==> config.mk <==
export PLATFORM = asap7
export DESIGN_NAME = des_dec_key_sched
export DESIGN_NICKNAME = d
export VERILOG_FILES = /design/src/rtl/des_pkg.sv /design/src/rtl/des_pc2.sv /design/src/rtl/des_dec_key_sched.sv
export SDC_FILE = /design/constraint.sdc
export NUM_CORES = 1
export LEC_CHECK = 0
export ABC_AREA = 1
export BUFFER_PORTS_ARGS = -buffer_cell BUFx2_ASAP7_75t_R
export CAP_MARGIN = 0
export CORE_AREA = 1.5 1.5 13.7 13.9
export CORNER = TC
export DETAILED_ROUTE_END_ITERATION = 10
export DIE_AREA = 0 0 15.2 15.4
export HOLD_SLACK_MARGIN = 15.0
export PLACE_DENSITY = 0.69
export SYNTH_ARGS = -nofsm -noshare
export SYNTH_HDL_FRONTEND = slang
export SYNTH_SLANG_ARGS = --single-unit
==> constraint.sdc <==
# times in ps, capacitances in fF
create_clock -name clk -period 340 [get_ports clk]
set_input_delay 34 -clock clk [delete_from_list [all_inputs] [get_ports clk]]
set_output_delay 34 -clock clk [all_outputs]
set_load 1 [all_outputs]
==> src/rtl/des_pkg.sv <==
// rtl/des_pkg.sv - DES key schedule tables, shift schedule and state encodings
package des_pkg;

  typedef enum logic [1:0] {
    ST_IDLE = 2'd0,
    ST_RUN  = 2'd1,
    ST_DONE = 2'd2
  } state_t;

  // PC-1: entry i names the key bit (1 = MSB) that lands in C||D bit i+1
  localparam int PC1_TAB [56] = '{
    57, 49, 41, 33, 25, 17,  9,
     1, 58, 50, 42, 34, 26, 18,
    10,  2, 59, 51, 43, 35, 27,
    19, 11,  3, 60, 52, 44, 36,
    63, 55, 47, 39, 31, 23, 15,
     7, 62, 54, 46, 38, 30, 22,
    14,  6, 61, 53, 45, 37, 29,
    21, 13,  5, 28, 20, 12,  4
  };

  // PC-2: entry i names the C||D bit (1 = MSB) that lands in subkey bit i+1
  localparam int PC2_TAB [48] = '{
    14, 17, 11, 24,  1,  5,
     3, 28, 15,  6, 21, 10,
    23, 19, 12,  4, 26,  8,
    16,  7, 27, 20, 13,  2,
    41, 52, 31, 37, 47, 55,
    30, 40, 51, 45, 33, 48,
    44, 49, 39, 56, 34, 53,
    46, 42, 50, 36, 29, 32
  };

  // Encryption left-shift amounts S[1..16], stored at index 0..15
  localparam int SHIFT_TAB [16] = '{1, 1, 2, 2, 2, 2, 2, 2, 1, 2, 2, 2, 2, 2, 2, 1};

  // PC-1 from the 64-bit key (bit 63 = FIPS bit 1) to 56-bit C||D; parity bits drop out
  function automatic logic [55:0] pc1(input logic [63:0] key);
    logic [55:0] cd;
    cd = '0;
    for (int i = 0; i < 56; i++) begin
      cd[6'(55 - i)] = key[6'(64 - PC1_TAB[6'(i)])];
    end
    return cd;
  endfunction

  // Right rotation of a 28-bit half by one or two places (undoes an encryption left shift)
  function automatic logic [27:0] rotr(input logic [27:0] v, input logic by_two);
    return by_two ? {v[1:0], v[27:2]} : {v[0], v[27:1]};
  endfunction

endpackage

==> src/rtl/des_pc2.sv <==
// rtl/des_pc2.sv - PC-2 compression permutation, 56-bit C||D to 48-bit subkey
module des_pc2
  import des_pkg::*;
(
  input  logic [55:0] cd,
  output logic [47:0] subkey
);

  // Pure wiring: subkey bit i+1 (MSB first) taken from C||D bit PC2_TAB[i]
  always_comb begin
    subkey = '0;
    for (int i = 0; i < 48; i++) begin
      subkey[6'(47 - i)] = cd[6'(56 - PC2_TAB[6'(i)])];
    end
  end

endmodule

==> src/rtl/des_dec_key_sched.sv <==
// rtl/des_dec_key_sched.sv - DES decryption-order subkey generator with valid/ready output
module des_dec_key_sched
  import des_pkg::*;
(
  input  logic        clk,
  input  logic        rst_n,
  input  logic        start,
  input  logic [63:0] key_in,
  output logic        busy,
  output logic        subkey_valid,
  input  logic        subkey_ready,
  output logic [47:0] subkey,
  output logic [3:0]  round_idx,
  output logic        done
);

  state_t      state, state_nxt;
  logic [27:0] c, d;
  logic [3:0]  idx;
  logic        accept;
  logic        hs;
  logic        last;
  logic        by_two;

  // C0||D0 already equals C16||D16 (total shift is 28), so K16 comes straight from PC-1
  assign accept = (state == ST_IDLE) && start;
  assign hs     = (state == ST_RUN) && subkey_ready;
  assign last   = (idx == 4'd15);
  // Step from C(16-r) to C(15-r) undoes the encryption shift S[16-r]
  assign by_two = (SHIFT_TAB[4'(4'd15 - idx)] == 2);

  assign busy         = (state == ST_RUN);
  assign subkey_valid = (state == ST_RUN);
  assign done         = (state == ST_DONE);
  assign round_idx    = idx;

  // State register
  always_ff @(posedge clk or negedge rst_n) begin
    if (!rst_n) begin
      state <= ST_IDLE;
    end else begin
      state <= state_nxt;
    end
  end

  // Next-state logic: one DONE cycle after the final handshake, then back to IDLE
  always_comb begin
    state_nxt = state;
    case (state)
      ST_IDLE: if (start) state_nxt = ST_RUN;
      ST_RUN:  if (hs && last) state_nxt = ST_DONE;
      ST_DONE: state_nxt = ST_IDLE;
      default: state_nxt = ST_IDLE;
    endcase
  end

  // C/D halves and round counter: load on accept, step right on each non-final handshake
  always_ff @(posedge clk or negedge rst_n) begin
    if (!rst_n) begin
      c   <= '0;
      d   <= '0;
      idx <= '0;
    end else if (accept) begin
      {c, d} <= pc1(key_in);
      idx    <= '0;
    end else if (hs && !last) begin
      c   <= rotr(c, by_two);
      d   <= rotr(d, by_two);
      idx <= idx + 4'd1;
    end
  end

  des_pc2 u_pc2 (
    .cd     ({c, d}),
    .subkey (subkey)
  );

endmodule

**Word level (Yosys, flattened, before mapping)**

Memories as Yosys holds them, arrays and structs flattened.
Cells that the tools add are included.
W data, S select, Z words.

- Order comparisons: 1
- Equality and inequality tests: 6
- Div/mod/pow operators: 0
- Add/sub/neg operators: 2
- Shifts and indexed selects: 0
- Multiplexer cells: 13
- Bitwise operators: 1
- Multipliers: 0
- Reduce and logical (&&, ||, !) cells: 8

Operator list:

| kind | number |
|---|---|
| $mux W28 | 6 |
| $mux W32 | 2 |
| $eq A32 B3 Y1 const B | 1 |
| $mux W4 | 2 |
| $ge A5 B5 Y1 const B | 1 |
| $not A4 Y5 | 1 |
| $add A4 B1 Y4 const B | 1 |
| $eq A4 B4 Y1 const B | 1 |
| $logic_and A1 B1 Y1 | 4 |
| $mux W2 | 2 |
| $pmux W2 S2 | 1 |
| $sub A4 B4 Y4 const A | 1 |
| $eq A2 B1 Y1 const B | 1 |
| $eq A2 B2 Y1 const B | 1 |
| $logic_not A2 Y1 | 1 |
| $ne A2 B1 Y1 const B | 1 |
| $ne A2 B2 Y1 const B | 1 |
| $reduce_and A2 Y1 | 1 |
| $reduce_bool A2 Y1 | 1 |
| $logic_not A1 Y1 | 1 |

- Output and inout bits: 55
- ROM bits: 512
- Latch bits: 0
- Bits of input ports: 68
- Bits in writable memories: 0
- Register bits: 62
- Memories kept: 1
- Word-level logic and storage cells: 36

Memories:

| name | depth | bits a word | read ports | clocked after memory_dff | write ports | RTL line | text |
|---|---|---|---|---|---|---|---|
| (no name shown) | 16 | 32 | 1 | 0 | 0 | des_dec_key_sched.sv:30 | `assign by_two = (SHIFT_TAB[4'(4'd15 - idx)] == 2);` |

**Longest topological paths before layout**

Gate-level depths: netlist (run 1).

- Depth in word-level cells: 9
- Depth in mapped cells: 9
- Depth with buffers taken out: 7

**Cells and area by module**

A second synthesis (run 1) with hierarchy kept.

- Cells, all modules: 532
- Area, all modules: 64.764 um2

By module, submodules not included:

| module | sequential area each (um2) | times used | area each (um2) | cells each |
|---|---|---|---|---|
| des_dec_key_sched | 23.503 | 1 | 61.221 | 483 |
| des_pc2 | 0.000 | 1 | 3.543 | 49 |

**Worst setup path after synthesis (run 1)**

No wires, ideal clock.

- Kind: register to register
- Start: reg idx[0] (netlist: round_idx[0])
- End: reg d[10]
- Arrival: 229.4 ps
- Slack: 82.3 ps
- Period minus slack after synthesis: 257.7 ps
- Cell stages (with the launch flop): 8
- Library setup time: 28.3 ps
- Path through: DFFASRHQNx1 -> AND2x2 -> NAND2x1 -> NAND2x2 -> BUFx6f -> NAND2x1 -> NAND2x1 -> OAI21x1

- Cells in the longest elaborated chain, start to end: 9
- Elaborated cells on any way between the ends: 14
- Classes of those cells: add/sub (1); order compare (1); eq/ne (2); mux (5); bitwise (1); reduce/logical (3); memory (1)

Ends and longest elaborated chain:

| element | RTL line | text |
|---|---|---|
| start, declared | des_dec_key_sched.sv:19 | `logic [3:0] idx;` |
| start signal, assigned | des_dec_key_sched.sv:69 | `idx <= idx + 4'd1;` |
| $sub A4 B4 Y4 | des_dec_key_sched.sv:30 |  |
| $not A4 Y5 (implied by the code) | des_dec_key_sched.sv:30 |  |
| $mem_v2 Z16 W32 / $ge A5 B5 Y1 (equally long branches) | - |  |
| $mux W32 (implied by the code) (2 in series) | des_dec_key_sched.sv:30 |  |
| $eq A32 B3 Y1 | des_dec_key_sched.sv:30 |  |
| $mux W28 | des_pkg.sv:49 | `return by_two ? {v[1:0], v[27:2]} : {v[0], v[27:1]};` |
| $mux W28 | des_dec_key_sched.sv:66 | `end else if (hs && !last) begin` |
| $mux W28 | des_dec_key_sched.sv:63 | `end else if (accept) begin` |
| end signal, assigned | des_dec_key_sched.sv:64 | `{c, d} <= pc1(key_in);` |
| end signal, assigned | des_dec_key_sched.sv:68 | `d <= rotr(d, by_two);` |
| end, declared | des_dec_key_sched.sv:18 | `logic [27:0] c, d;` |

Several ways; a longest one is shown, not always the timed one. The select of a mux whose other input is x is not followed.
A chain may end at the register's enable or synchronous reset.

**Final worst setup path (run 1)**

- Start: reg idx[2] (netlist: round_idx[2])
- End: reg c[18]

- Cells in the longest elaborated chain, start to end: 9
- Elaborated cells on any way between the ends: 14
- Classes of those cells: add/sub (1); order compare (1); eq/ne (2); mux (5); bitwise (1); reduce/logical (3); memory (1)

Ends and longest elaborated chain:

| element | RTL line | text |
|---|---|---|
| $sub A4 B4 Y4 | des_dec_key_sched.sv:30 |  |
| $not A4 Y5 (implied by the code) | des_dec_key_sched.sv:30 |  |
| $mem_v2 Z16 W32 / $ge A5 B5 Y1 (equally long branches) | - |  |
| $mux W32 (implied by the code) (2 in series) | des_dec_key_sched.sv:30 |  |
| $eq A32 B3 Y1 | des_dec_key_sched.sv:30 |  |
| $mux W28 | des_pkg.sv:49 |  |
| $mux W28 | des_dec_key_sched.sv:66 |  |
| $mux W28 | des_dec_key_sched.sv:63 |  |
| end signal, assigned | des_dec_key_sched.sv:64 |  |
| end signal, assigned | des_dec_key_sched.sv:67 | `c <= rotr(c, by_two);` |
| end, declared | des_dec_key_sched.sv:18 |  |

Several ways; a longest one is shown, not always the timed one. The select of a mux whose other input is x is not followed.

==> impl.org, run 1 <==
** Layout
- Antenna diode instance count :: 0
- Cells with a size suffix above 1 make up 15.2% of the layout.
- The area growth from synthesis to layout is 9.84%.
- The net count of the finished layout is 688.

** Global route
- Overall overflow remaining after global route :: 0
- Pin count of the biggest net entering global routing :: 38
- Global-route wire length before repair :: 1910 um
- The via count of the first global-routing pass came to 4073.
- Overall track demand over capacity in global routing :: 6.13%

** Run
- Number of max-cap violations :: 0

** Timing
- Setup repair after global routing left no endpoint under its margin.
- At the pin with the least slew margin, the transition time is 178 ps.
- Derived from the worst setup path, the maximum achievable clock frequency is 3360 MHz.
- Final-report max-slew violation count :: 0
- Between clock sinks in the finished design, the worst skew comes to 3.70 ps.
- Time the worst path needs with I/O delays and setup :: 298 ps
- After layout, the worst path uses 87.5% of the clock period.
- The tightest hold path in the finished design has a slack of 9.27 ps.
- Final count of negative-setup-slack endpoints :: 0
- The hold violation total from the final report came to 0.
- Slew Limit Headroom :: 44.4%
- Total negative slack for setup checks :: 0 ps

** Worst setup path
- The number of buffers and inverters on the critical path is 1.
- Data on the critical path arrives at its endpoint at 340 ps.
- On the critical path, the stage with the largest delay is an instance of DFFASRHQNx1_ASAP7_75t_R.
- STA classifies the critical path startpoint as a register.
- STA classifies the critical path endpoint as a register.
- Category of the critical setup timing path :: register to register
- List of cells traversed by the critical path :: AND2x2 -> NAND2x1 -> NAND2x2 -> BUFx6f -> NAND2x1 -> NAND2x1 -> OAI21x1
- Cell family with the largest share of critical-path delay :: simple AND/OR/NAND/NOR gates
- On the worst path, the slowest cell contributes a delay of 93 ps.
- STA puts the critical path data required time at 382 ps.
- In this design, the critical path's most frequently occurring cell is NAND2x1_ASAP7_75t_R.
- Slack of the worst reg-to-reg path :: 42 ps
- Along the worst path, the maximum fanout reaches 37.

** Detailed routing
- Total routed wirelength :: 1130 um
- Summing over every cut layer, the via total after detailed routing is 4177.
- After detailed routing, the number of remaining DRC violations is 0.
- Average via count per standard cell :: 5.84
- The detailed router finished its first iteration with 77 violations.
- The count of nets left with antenna violations once routing finished came out at 0.
- Avg WL per Cell :: 1.58 um
- Number of search-and-repair iterations in the first detailed-routing pass :: 3

** Synth
- Synthesis instantiated 23 different standard cells from the library.
- Proportion of netlist area held by the largest area contributor :: 36.0%
- After synthesis, the largest family of logic cells by area is simple AND/OR/NAND/NOR gates.
- Summing the areas of all compound-gate instances in the mapped netlist gives 17.3% of the synthesized area.
- Synthesized area :: 65.3 um2
- Summing the areas of all and, or, nand and nor instances in the mapped netlist gives 31.0% of the synthesized area.
- Summing the areas of all xor and xnor instances in the mapped netlist gives 0.246% of the synthesized area.
- Sequential fraction of the synthesis area :: 36.0%
- Synthesized instance count :: 533
- The synthesized netlist devotes 0% of its cell area to adder and majority cells.
- Number of synthesized register bits :: 62
- The synthesized design spends more area on one cell type than any other, namely DFFASRHQNx1_ASAP7_75t_R.
- Count of warnings emitted by yosys :: 3
- Averaged over all synthesized cells, the footprint is 0.123 um2.
- Main area contributors after synthesis :: DFFASRHQNx1_ASAP7_75t_R (36%), NAND2x1_ASAP7_75t_R (27%), OAI21x1_ASAP7_75t_R (10%)

** Outcome
- Outcome :: finished, final reports clean

** Placed design
- The congestion estimate from routability-driven global placement came to 0.514.
- Port Buf Inserts :: 29
- Placed wire-length estimate after detailed placement :: 785 um

** Clock network
- Total clock buffers created by CTS :: 9
- Clock edge transition at the registers on the reported setup and hold paths :: 22 ps
- Clock tree from TritonCTS :: built
- The later pin in the worst-skew pair is clocked with a latency of 63 ps.
- Clock tree synthesis found a total of 62 sinks.
- Maximum level of the CTS H-tree :: 3
- Buffer count from post-CTS setup fixing :: 0
- Clock tree synthesis selected as its root buffer the cell BUFx4_ASAP7_75t_R.
- The clock passes through at most 2 buffers.

** Pwr
- Internal power :: 0.833 mW
- Power density cells :: 23300 nW/um2
- In this run, the combinational gates consume 59.2% of the power.
- The share of total power dissipated in the clock network is 10.4%.
- Sequential share of power :: 30.4%
- Leakage power total :: 44.0 nW
- Maximum vdd drop :: 0.00725 V
- Sw frac :: 50.1%
- Switching Power :: 0.837 mW

** Floorplanning
- Die boundary height :: 15.4 um
- The initial utilization of the core area, before any placement, comes to 44.2%.
- For this design the top-level I/O count stands at 123.
- The floorplan step set the die width to 15.2 um.
- Total die area :: 234 um2
- The core region is 148 um2.
- Std cell rows :: 45

** Hold path
- Kind of path behind the tightest hold check :: primary input to asynchronous set/reset pin
==> flip-flops by register name, indices dropped and copies added (netlist names) <==
| name | flops |
|---|---|
| c | 28 |
| d | 28 |
| round_idx | 4 |
| state | 2 |
==> area by class of cell <==
type	instances	area, um2
clock inverter	4	0.306
fill	817	75.9
tap	90	2.62
sequential	62	23.5
inverter	66	2.95
tie	100	4.37
multi-input combinational	326	31.7
clock buffer	12	1.53
timing repair buffer	55	4.78
==> layout by cell type, fill, tap and decap left out, drive strengths merged, types with 2 or more instances in the layout <==
master	Yosys	final
NAND2	205	205
INV	66	70
BUF	77	67
DFFASRHQN	62	62
TIEHI	1	62
OAI21	58	58
TIELO	1	38
AOI21	34	34
AND2	12	12
NOR2	7	7
AO21	4	4
OA21	2	2
==> path summary, 6_finish.rpt <==
check / from / end / cells after the start
setup / recovery: round_idx[2] / c[18] / 7
hold / removal: rst_n / c[10] / 2
setup reg to reg: round_idx[2] / c[18] / 7
hold reg to reg: c[17] / c[16] / 3
max in group asynchronous: rst_n / d[21] / 3
min in group clk: subkey_ready / state[1] / 4
==> power by group through the flow <==
stage          Combinational [mW]  Sequential, mW  Clock [mW]
5_1_grt                      1.05           0.517       0.184
4_1_cts                     0.997           0.509       0.176
2_1_floorplan               0.952           0.493           0
3_5_place_dp                0.990           0.515           0
3_3_place_gp                0.977           0.513           0
6_report                    0.988           0.508       0.174
==> kinds of logic (layout without fill, tap and decap cells) <==
kind of cell	Yosys count	count (layout)
AO/OA/AOI/OAI	98	98
XOR/XNOR	1	1
buffers and inverters	143	137
flip-flops	62	62
other	2	100
AND/OR/NAND/NOR	227	227
==> metal layers <==
metal / global-route usage (%) / routed length, um / vias to the layer above
M1: - / - / 1633
M2: 13.4 / 430 / 2307
M3: 12.3 / 565 / 188
M4: 1.86 / 87 / 49
M5: 2.40 / 48 / 0
M6: 0 / 0 / 0
M7: 0 / 0 / -
==> through the flow <==
stage	cell area (um2)	setup slack (ps)	utilization (%)	cells	total power [mW]
after CTS	71.7	47.5	48.6	715	1.68
after global routing	71.7	34.5	48.6	715	1.75
final	71.7	42.4	48.6	715	1.67
after global placement	69.0	49.8	46.7	686	1.49
after floorplan	69.6	82.3	-	631	1.45
after detailed placement	69.0	46.1	46.7	686	1.51
==> worst register-to-register path, stage delays in order (launching register included) <==
cell                     delay, ps
DFFASRHQNx1_ASAP7_75t_R         93
AND2x2_ASAP7_75t_R              39
NAND2x1_ASAP7_75t_R             21
NAND2x2_ASAP7_75t_R             14
BUFx6f_ASAP7_75t_R              35
NAND2x1_ASAP7_75t_R             48
NAND2x1_ASAP7_75t_R             14
OAI21x1_ASAP7_75t_R             13
==> what timing repair did <==
item                      in CTS  in global routing
hold endpoints to repair      45                  0
gates resized for setup        0                  0
hold buffers                  13                  0
==> synthesized netlist by cell type <==
cell type and count:
TIELOx1_ASAP7_75t_R 1, TIEHIx1_ASAP7_75t_R 1, BUFx4f_ASAP7_75t_R 3, NOR2x2_ASAP7_75t_R 1
INVx1_ASAP7_75t_R 62, AND3x1_ASAP7_75t_R 1, NAND3x1_ASAP7_75t_R 1, BUFx2_ASAP7_75t_R 57
AOI21x1_ASAP7_75t_R 34, NOR2x1_ASAP7_75t_R 6, BUFx12f_ASAP7_75t_R 4, OR4x1_ASAP7_75t_R 1
OA21x2_ASAP7_75t_R 2, BUFx6f_ASAP7_75t_R 7, NAND2x2_ASAP7_75t_R 4, BUFx3_ASAP7_75t_R 6
NAND2x1_ASAP7_75t_R 201, INVx2_ASAP7_75t_R 4, AND2x2_ASAP7_75t_R 12, AO21x1_ASAP7_75t_R 4
DFFASRHQNx1_ASAP7_75t_R 62, OAI21x1_ASAP7_75t_R 58, XNOR2x2_ASAP7_75t_R 1
Note: power is estimated with default switching activity, not from simulation.
==> inputs of run 2 (changes only) <==
--- a/config.mk
+++ b/config.mk
@@ -8,12 +8,12 @@
 export ABC_AREA = 1
 export BUFFER_PORTS_ARGS = -buffer_cell BUFx2_ASAP7_75t_R
 export CAP_MARGIN = 0
-export CORE_AREA = 1.5 1.5 13.7 13.9
+export CORE_AREA = 2.5 2.5 14.7 14.9
 export CORNER = TC
 export DETAILED_ROUTE_END_ITERATION = 10
-export DIE_AREA = 0 0 15.2 15.4
+export DIE_AREA = 0 0 17.2 17.4
 export HOLD_SLACK_MARGIN = 15.0
-export PLACE_DENSITY = 0.69
+export PLACE_DENSITY = 0.71
 export SYNTH_ARGS = -nofsm -noshare
 export SYNTH_HDL_FRONTEND = slang
 export SYNTH_SLANG_ARGS = --single-unit
==> constraint.sdc (replaced) <==
# times in ps, capacitances in fF
create_clock -name clk -period 250 [get_ports clk]
set_input_delay 25 -clock clk [delete_from_list [all_inputs] [get_ports clk]]
set_output_delay 25 -clock clk [all_outputs]
set_load 1 [all_outputs]
==> impl.org, run 2 (same netlist as run 1, synthesis figures left out) <==
** Timing
- Worst hold slack :: 11.2 ps (+1.91 ps)
- The number of setup violations in the final report was 23 (+23).
- The minimum period implied by the final worst setup slack is 255 ps (-43.1 ps).
- Slew at the pin closest to its max-slew limit :: 122 ps (-55.8 ps)
- Unrepaired setup endpoints after global routing :: yes
- The accumulated negative setup slack was -38.9 ps (-38.9 ps).
- The share of the clock period used by the worst path after layout came to 102% (+14 points).
- Final Hold Violating Endpoints :: 0 (unchanged)
- The timing-limited maximum frequency was 3930 MHz (+17%).
- Clock Skew :: 3.89 ps (+0.197 ps)
- Setup slack of the critical path after layout :: -4.54 ps (-46.9 ps)
- The normalized max-slew margin was 61.9% (+17 points).
- Final-report max-slew violation count :: 0 (unchanged)

** Placed design
- The number of port buffers came to 29 (unchanged).
- DP Cell Count :: 710 (+3.5%)
- Post-placement setup slack :: -14.0 ps (-60.2 ps)
- The post-detailed-placement half-perimeter wirelength is 868 um (+11%).
- Final estimated routing congestion in global placement :: 0.501 (-2.5%)

** Floorplanning
- Std cell rows :: 45 (unchanged)
- The total core area came to 148 um2 (unchanged).
- Count of boundary I/O pins :: 123 (unchanged)
- Total die area :: 299 um2 (+28%)
- The width of the chip came to 17.2 um (+13%).
- Die boundary height :: 17.4 um (+13%)
- The initial cell density of the core came to 44.2% (unchanged).

** Worst setup path
- The worst setup path is of the register to register kind.
- Category of the worst setup path capture point :: register
- Worst EP required :: 293 ps (-89 ps)
- Highest net fanout along the worst path :: 13 (-65%)
- The critical path data arrival time came to 298 ps (-42 ps).
- The reg-to-reg setup timing slack came to -5 ps (-47 ps).
- R2r startpoint :: round_idx[1]
- Nature of the critical path startpoint :: register
- Worst reg2reg path depth :: 8 (+1)
- In this run the critical register-to-register path is captured at d[11].

** Detailed routing
- The detailed-routing iteration count for the pre-antenna-repair pass was 4 (+1).
- The wire length on M4 is 108 um (+24%).
- Avg WL per Cell :: 1.64 um (+3.5%)
- DRT M2 WL :: 463 um (+7.7%)
- Total routed wirelength :: 1230 um (+9.1%)
- The remaining design rule violation count is 0 (unchanged).
- Via total after detailed routing :: 4274 (+2.3%)
- The wire length on M3 is 613 um (+8.5%).
- The antenna violation net count after detailed routing came to 0 (unchanged).
- The detailed-route vias per instance was 5.67 (-3.0%).
- The number of violations reported at the end of detailed-routing iteration 0 was 54 (-30%).

** Clock network
- Clock root cell :: BUFx4_ASAP7_75t_R
- Clock edge transition at the registers on the reported setup and hold paths :: 22 ps (about the same)
- Total clock buffers created by CTS :: 9 (unchanged)
- The sink count of the clock tree is 62 (unchanged).
- TritonCTS built the clock tree.
- The clock insertion delay at the later pin of the skew report is 63 ps (about the same).
- The number of buffers on the longest clock path came to 2 (unchanged).
- Maximum level of the CTS H-tree :: 3 (unchanged)

** Layout
- Highest-count cells in the layout ignoring fill and taps :: NAND2x1_ASAP7_75t_R (195), DFFASRHQNx1_ASAP7_75t_R (62), TIEHIx1_ASAP7_75t_R (62)
- The count of antenna diodes in the layout is 0 (unchanged).
- Area used by sequential logic in the layout :: 23.5 um2 (unchanged)
- Final standard cell count with taps included and fillers excluded :: 754 (+5.5%)
- The proportion of layout cells with a drive suffix above 1 came to 21.5% (+6.3 points).
- Leaving out fill and tap cells, the most frequent cell in the layout is NAND2x1_ASAP7_75t_R.
- Nets@finish :: 727 (+5.7%)
- Area of combinational cells with multiple inputs :: 32.1 um2 (+1.3%)
- Fill cell count :: 732 (-10%)
- Area growth from synthesis to final layout :: 18.2%

** Global route
- Pin count of the biggest net entering global routing :: 63 (+66%)
- Via count of the first global-routing pass :: 4139 (+1.6%)
- Global-route wire length before repair :: 2060 um (+8.0%)
- The overall routing resource usage is 5.18% (-0.94 points).
- Overall overflow remaining after global route :: 0 (unchanged)

** Pwr
- Overall Power :: 2.48 mW (+48%)
- The proportion of power drawn by the clock network was 10.5% (about the same).
- Sequential share of power :: 27.6% (-2.8 points)
- Power density cells :: 32100 nW/um2 (+38%)
- Sw frac :: 47.7% (-2.4 points)
- The internal power was 1.30 mW (+56%).
- Leakage power total :: 52.6 nW (+20%)
- Fraction of power consumed by combinational cells :: 61.9% (+2.7 points)
- The net switching power was 1.18 mW (+41%).
- Maximum vdd drop :: 0.0104 V (+43%)

** Outcome
- Outcome :: finished, violations left
- Violated checks :: negative setup slack

** Run
- The reported max-cap violation count is 0 (unchanged).

** Hold path
- The tightest min-delay check is of the primary input to asynchronous set/reset pin type.
-- run 2: worst max-delay path by stage --
stage                 end  cells past startpoint         start  slack [ps]
floorplan           d[10]                      7  round_idx[0]          -4
global placement     c[7]                      7  round_idx[1]         -12
detailed placement   c[8]                      7  round_idx[1]         -14
CTS                 c[23]                      8  round_idx[0]          -2
global route         d[9]                      8  round_idx[1]         -14
finish              d[11]                      8  round_idx[1]          -5
-- run 2: metrics by stage --
stage / area [um2] / utilization (%)
after floorplan: 70.0 / -
after global placement: 71.6 / 48.5
after detailed placement: 71.6 / 48.5
after CTS: 75.8 / 51.4
after global routing: 77.2 / 52.3
final: 77.2 / 52.3
-- run 2: power groups by stage --
| stage | Clock, mW | Combinational [mW] | Sequential (mW) |
|---|---|---|---|
| finish | 0.261 | 1.53 | 0.683 |
| CTS | 0.265 | 1.49 | 0.682 |
| global route | 0.276 | 1.62 | 0.696 |
| floorplan | 0 | 1.32 | 0.671 |
| detailed placement | 0 | 1.45 | 0.693 |
| global placement | 0 | 1.43 | 0.690 |
-- run 2: critical path, cell delays in order (launching register included) --
cell	delay (ps)
DFFASRHQNx1_ASAP7_75t_R	65
BUFx3_ASAP7_75t_R	29
BUFx3_ASAP7_75t_R	20
OAI21x1_ASAP7_75t_R	19
NAND2x2_ASAP7_75t_R	23
BUFx6f_ASAP7_75t_R	30
NAND2x1_ASAP7_75t_R	17
NAND2x1_ASAP7_75t_R	13
OAI21x1_ASAP7_75t_R	12
-- run 2: final cells by class --
class	instances	area share (%)
clock buffers	15	2.63
clock inverters	1	0.0944
inverters	66	3.87
multi-input cells	326	41.6
flip-flops and latches	62	30.4
well taps	90	3.40
tie cells	100	5.67
repair buffers	94	12.3
-- run 2: what timing repair did --
| item | CTS | global route |
|---|---|---|
| setup buffers | 3 | 4 |
| endpoints found under the hold margin | 72 | 0 |
| pin swaps | 2 | 2 |
| hold buffers | 19 | 0 |
| resized for setup | 10 | 17 |
| setup endpoints to repair | 52 | 59 |
| cloned | 1 | 1 |
-- run 2: layer usage --
layer  vias to the layer above  part of all wire [%]  global-route usage, %
M3                         199                    50                   10.2
M5                           0                   3.9                   1.73
M4                          50                   8.8                   2.09
M2                        2314                    38                   11.2
M7                           -                     0                      0
M1                        1711                     -                      -
M6                           0                     0                      0
==> inputs of run 3 (changes only) <==
--- a/config.mk
+++ b/config.mk
@@ -8,12 +8,12 @@
 export ABC_AREA = 1
 export BUFFER_PORTS_ARGS = -buffer_cell BUFx2_ASAP7_75t_R
 export CAP_MARGIN = 0
-export CORE_AREA = 2.5 2.5 14.7 14.9
+export CORE_AREA = 2.5 2.5 13.4 16.3
 export CORNER = TC
 export DETAILED_ROUTE_END_ITERATION = 10
-export DIE_AREA = 0 0 17.2 17.4
+export DIE_AREA = 0 0 15.9 18.8
 export HOLD_SLACK_MARGIN = 15.0
-export PLACE_DENSITY = 0.71
+export PLACE_DENSITY = 0.72
 export SYNTH_ARGS = -nofsm -noshare
 export SYNTH_HDL_FRONTEND = slang
 export SYNTH_SLANG_ARGS = --single-unit
==> impl.org, run 3 (same netlist as run 1, synthesis figures left out) <==
** Detailed routing
- Average via count per standard cell :: 5.56 (-1.9%)
- The remaining design rule violation count came to 0 (unchanged).
- Avg WL per Cell :: 1.60 um (-2.1%)
- WL M3 :: 631 um (+2.9%)
- Detailed router's first-iteration violation count :: 119 (+120%)
- The antenna violation net count after detailed routing was 0 (unchanged).
- The post-route M2 wirelength is 416 um (-10%).
- Total routed wirelength :: 1220 um (-0.81%)
- The total number of vias came to 4248 (-0.61%).
- The highest layer touched by signal routing is M5.
- The detailed-routing iteration count for the pre-antenna-repair pass is 3 (-1).
- The wire length on M4 is 120 um (+11%).

** Layout
- Highest-count cells in the layout ignoring fill and taps :: NAND2x1_ASAP7_75t_R (199), DFFASRHQNx1_ASAP7_75t_R (62), TIEHIx1_ASAP7_75t_R (62)
- The post-route standard cell area excluding fillers came to 76.6 um2 (-0.72%).
- Antenna diode instance count :: 0 (unchanged)
- Compared with the post-synthesis result, the final layout area differs by 17.3%.
- Share of final-layout standard cells stronger than drive strength 1 :: 20.9% (-0.60 points)
- The share of the core filled with cells in the final layout came to 52.3% (about the same).
- The number of standard cells in the layout, taps in and fillers out was 764 (+1.3%).
- The net total in the final layout came to 727 (unchanged).
- Most common library cell in the layout ignoring fill and taps :: NAND2x1_ASAP7_75t_R

** Timing
- Final Hold Violating Endpoints :: 0 (unchanged)
- Highest achievable clock rate :: 3960 MHz (+0.75%)
- Total negative slack for setup checks :: -23.2 ps (+15.8 ps)
- Unrepaired setup endpoints after global routing :: yes
- Slew at the pin closest to its max-slew limit :: 159 ps (+36.9 ps)
- Worst hold slack :: 5.86 ps (-5.32 ps)
- The normalized max-slew margin came to 50.3% (-12 points).
- Time the worst path needs with I/O delays and setup :: 253 ps (-1.90 ps)
- Portion of the clock cycle consumed by the worst path in the final layout :: 101% (-0.76 points)
- Setup slack of the critical path after layout :: -2.64 ps (+1.90 ps)
- The final count of pins violating max slew came to 0 (unchanged).
- Final count of negative-setup-slack endpoints :: 22 (-4.3%)
- Clock Skew :: 4.15 ps (+0.253 ps)

** Placed design
- The number of port buffers was 29 (unchanged).
- Post-placement setup slack :: -15.5 ps (-1.43 ps)
- Cell Area, Placed :: 71.9 um2 (+0.41%)
- Final estimated routing congestion in global placement :: 0.517 (+3.2%)
- Placed wire-length estimate after detailed placement :: 875 um (+0.86%)
- DP Cell Count :: 720 (+1.4%)

** Hold path
- The worst hold path belongs to the class primary input to asynchronous set/reset pin.

** Global route
- The largest net degree at the start of global routing came to 63 (unchanged).
- Via count of the first global-routing pass :: 4115 (-0.58%)
- The overall routing resource usage came to 5.15% (-0.036 points).
- The remaining global-route overflow is 0 (unchanged).
- The wire length of the first global-routing pass was 1990 um (-3.5%).

** Worst setup path
- Critical path arrival :: 297 ps (about the same)
- Cell family with the largest share of critical-path delay :: simple AND/OR/NAND/NOR gates
- List of cells traversed by the critical path :: BUFx6f -> AND2x2 -> NAND2x2 -> NAND2x2 -> BUFx12f -> NAND2x1 -> NAND2x1 -> OAI21x1
- Category of the worst setup path capture point :: register
- The reg-to-reg setup timing slack came to -3 ps (+2 ps).
- The slowest stage of the critical path is the DFFASRHQNx1_ASAP7_75t_R cell.
- The worst endpoint required time came to 294 ps (about the same).
- Critical path buffers and inverters :: 2 (-1)
- STA classifies the critical path startpoint as a register.
- Category of the critical setup timing path :: register to register
- The delay of the slowest cell on the worst path was 70 ps (+4 ps).
- Highest net fanout along the worst path :: 20 (+7)

** Pwr
- Maximum vdd drop :: 0.00876 V (-15%)
- The total power per unit cell area came to 31600 nW/um2 (-1.6%).
- Leakage power total :: 51.5 nW (-2.1%)
- The post-route total power is 2.42 mW (-2.3%).

** Floorplanning
- The number of cell rows is 50 (+11%).
- The floorplan die area was 299 um2 (-0.12%).
- Count of boundary I/O pins :: 123 (unchanged)
- The total core area came to 147 um2 (-0.74%).
- The die extent in y is 18.8 um (+8.0%).
- Die extent in x :: 15.9 um (-7.6%)
- The initial cell density of the core was 44.6% (+0.33 points).

** Clock network
- Clock tree from TritonCTS :: built
- Maximum number of buffers from clock root to sink :: 2 (unchanged)
- The clock insertion delay at the later pin of the skew report came to 63 ps (about the same).
- In this run the clock root is driven by a BUFx4_ASAP7_75t_R.
- The maximum level of the CTS H-tree was 3 (unchanged).
- Clock edge transition at the registers on the reported setup and hold paths :: 22 ps (about the same)
- The sink count of the clock tree is 62 (unchanged).
- The number of clock buffers inserted by TritonCTS came to 9 (unchanged).

** Outcome
- Outcome :: finished, violations left
- Violated checks :: negative setup slack

** Run
- Number of max-cap violations :: 0 (unchanged)
## run 3: changes by cell type in the layout (fill, tap and decap cells not counted), moves of 2 or more
cell / before / now
INVx3_ASAP7_75t_R: 2 / 4
BUFx8_ASAP7_75t_R: 4 / 1
BUFx6f_ASAP7_75t_R: 11 / 8
NAND2x1_ASAP7_75t_R: 195 / 199
BUFx10_ASAP7_75t_R: 4 / 2
BUFx2_ASAP7_75t_R: 48 / 51
NAND2x2_ASAP7_75t_R: 10 / 6
BUFx3_ASAP7_75t_R: 25 / 30
## run 3: final timing paths
check,depth (start not counted),end,startpoint
max,8,d[18],round_idx[1]
min,4,c[10],rst_n
max reg2reg,8,d[18],round_idx[1]
min reg2reg,3,d[5],d[7]
max in group asynchronous,4,c[21],rst_n
min in group clk,5,d[27],key_in[1]
## run 3: power breakdown
group / switching [mW] / leakage (nW) / internal (mW) / total [mW]
clock: 0.108 / 2.22 / 0.122 / 0.230
combinational: 0.892 / 38.6 / 0.617 / 1.51
sequential: 0.167 / 10.7 / 0.513 / 0.680
total: 1.17 / 51.5 / 1.25 / 2.42
## run 3: layer usage
metal / up-vias / track usage, %
M2: 2300 / 10.1
M3: 187 / 10.6
M6: 0 / 0
M1: 1711 / -
M4: 50 / 2.52
M5: 0 / 1.82
M7: - / 0
## run 3: layout make-up
cell class | count | area (um2)
fill | 764 | 69.9
multi-input combinational | 326 | 31.8
sequential | 62 | 23.5
timing repair buffer | 94 | 9.23
tie | 100 | 4.37
inverter | 66 | 3.00
tap | 100 | 2.92
clock buffer | 14 | 1.65
clock inverter | 2 | 0.146
## run 3: worst min-delay path: stages
cell and delay, ps:
BUFx2_ASAP7_75t_R 13, BUFx2_ASAP7_75t_R 16, BUFx2_ASAP7_75t_R 17, BUFx6f_ASAP7_75t_R 28
## run 3: what timing repair did
item	4_1_cts	5_1_grt
gates cloned	1	0
hold endpoints to repair	72	0
endpoints found under the setup margin	55	58
resized for setup	11	6
pin swaps	3	2
setup buffers	6	2
hold buffers	20	0
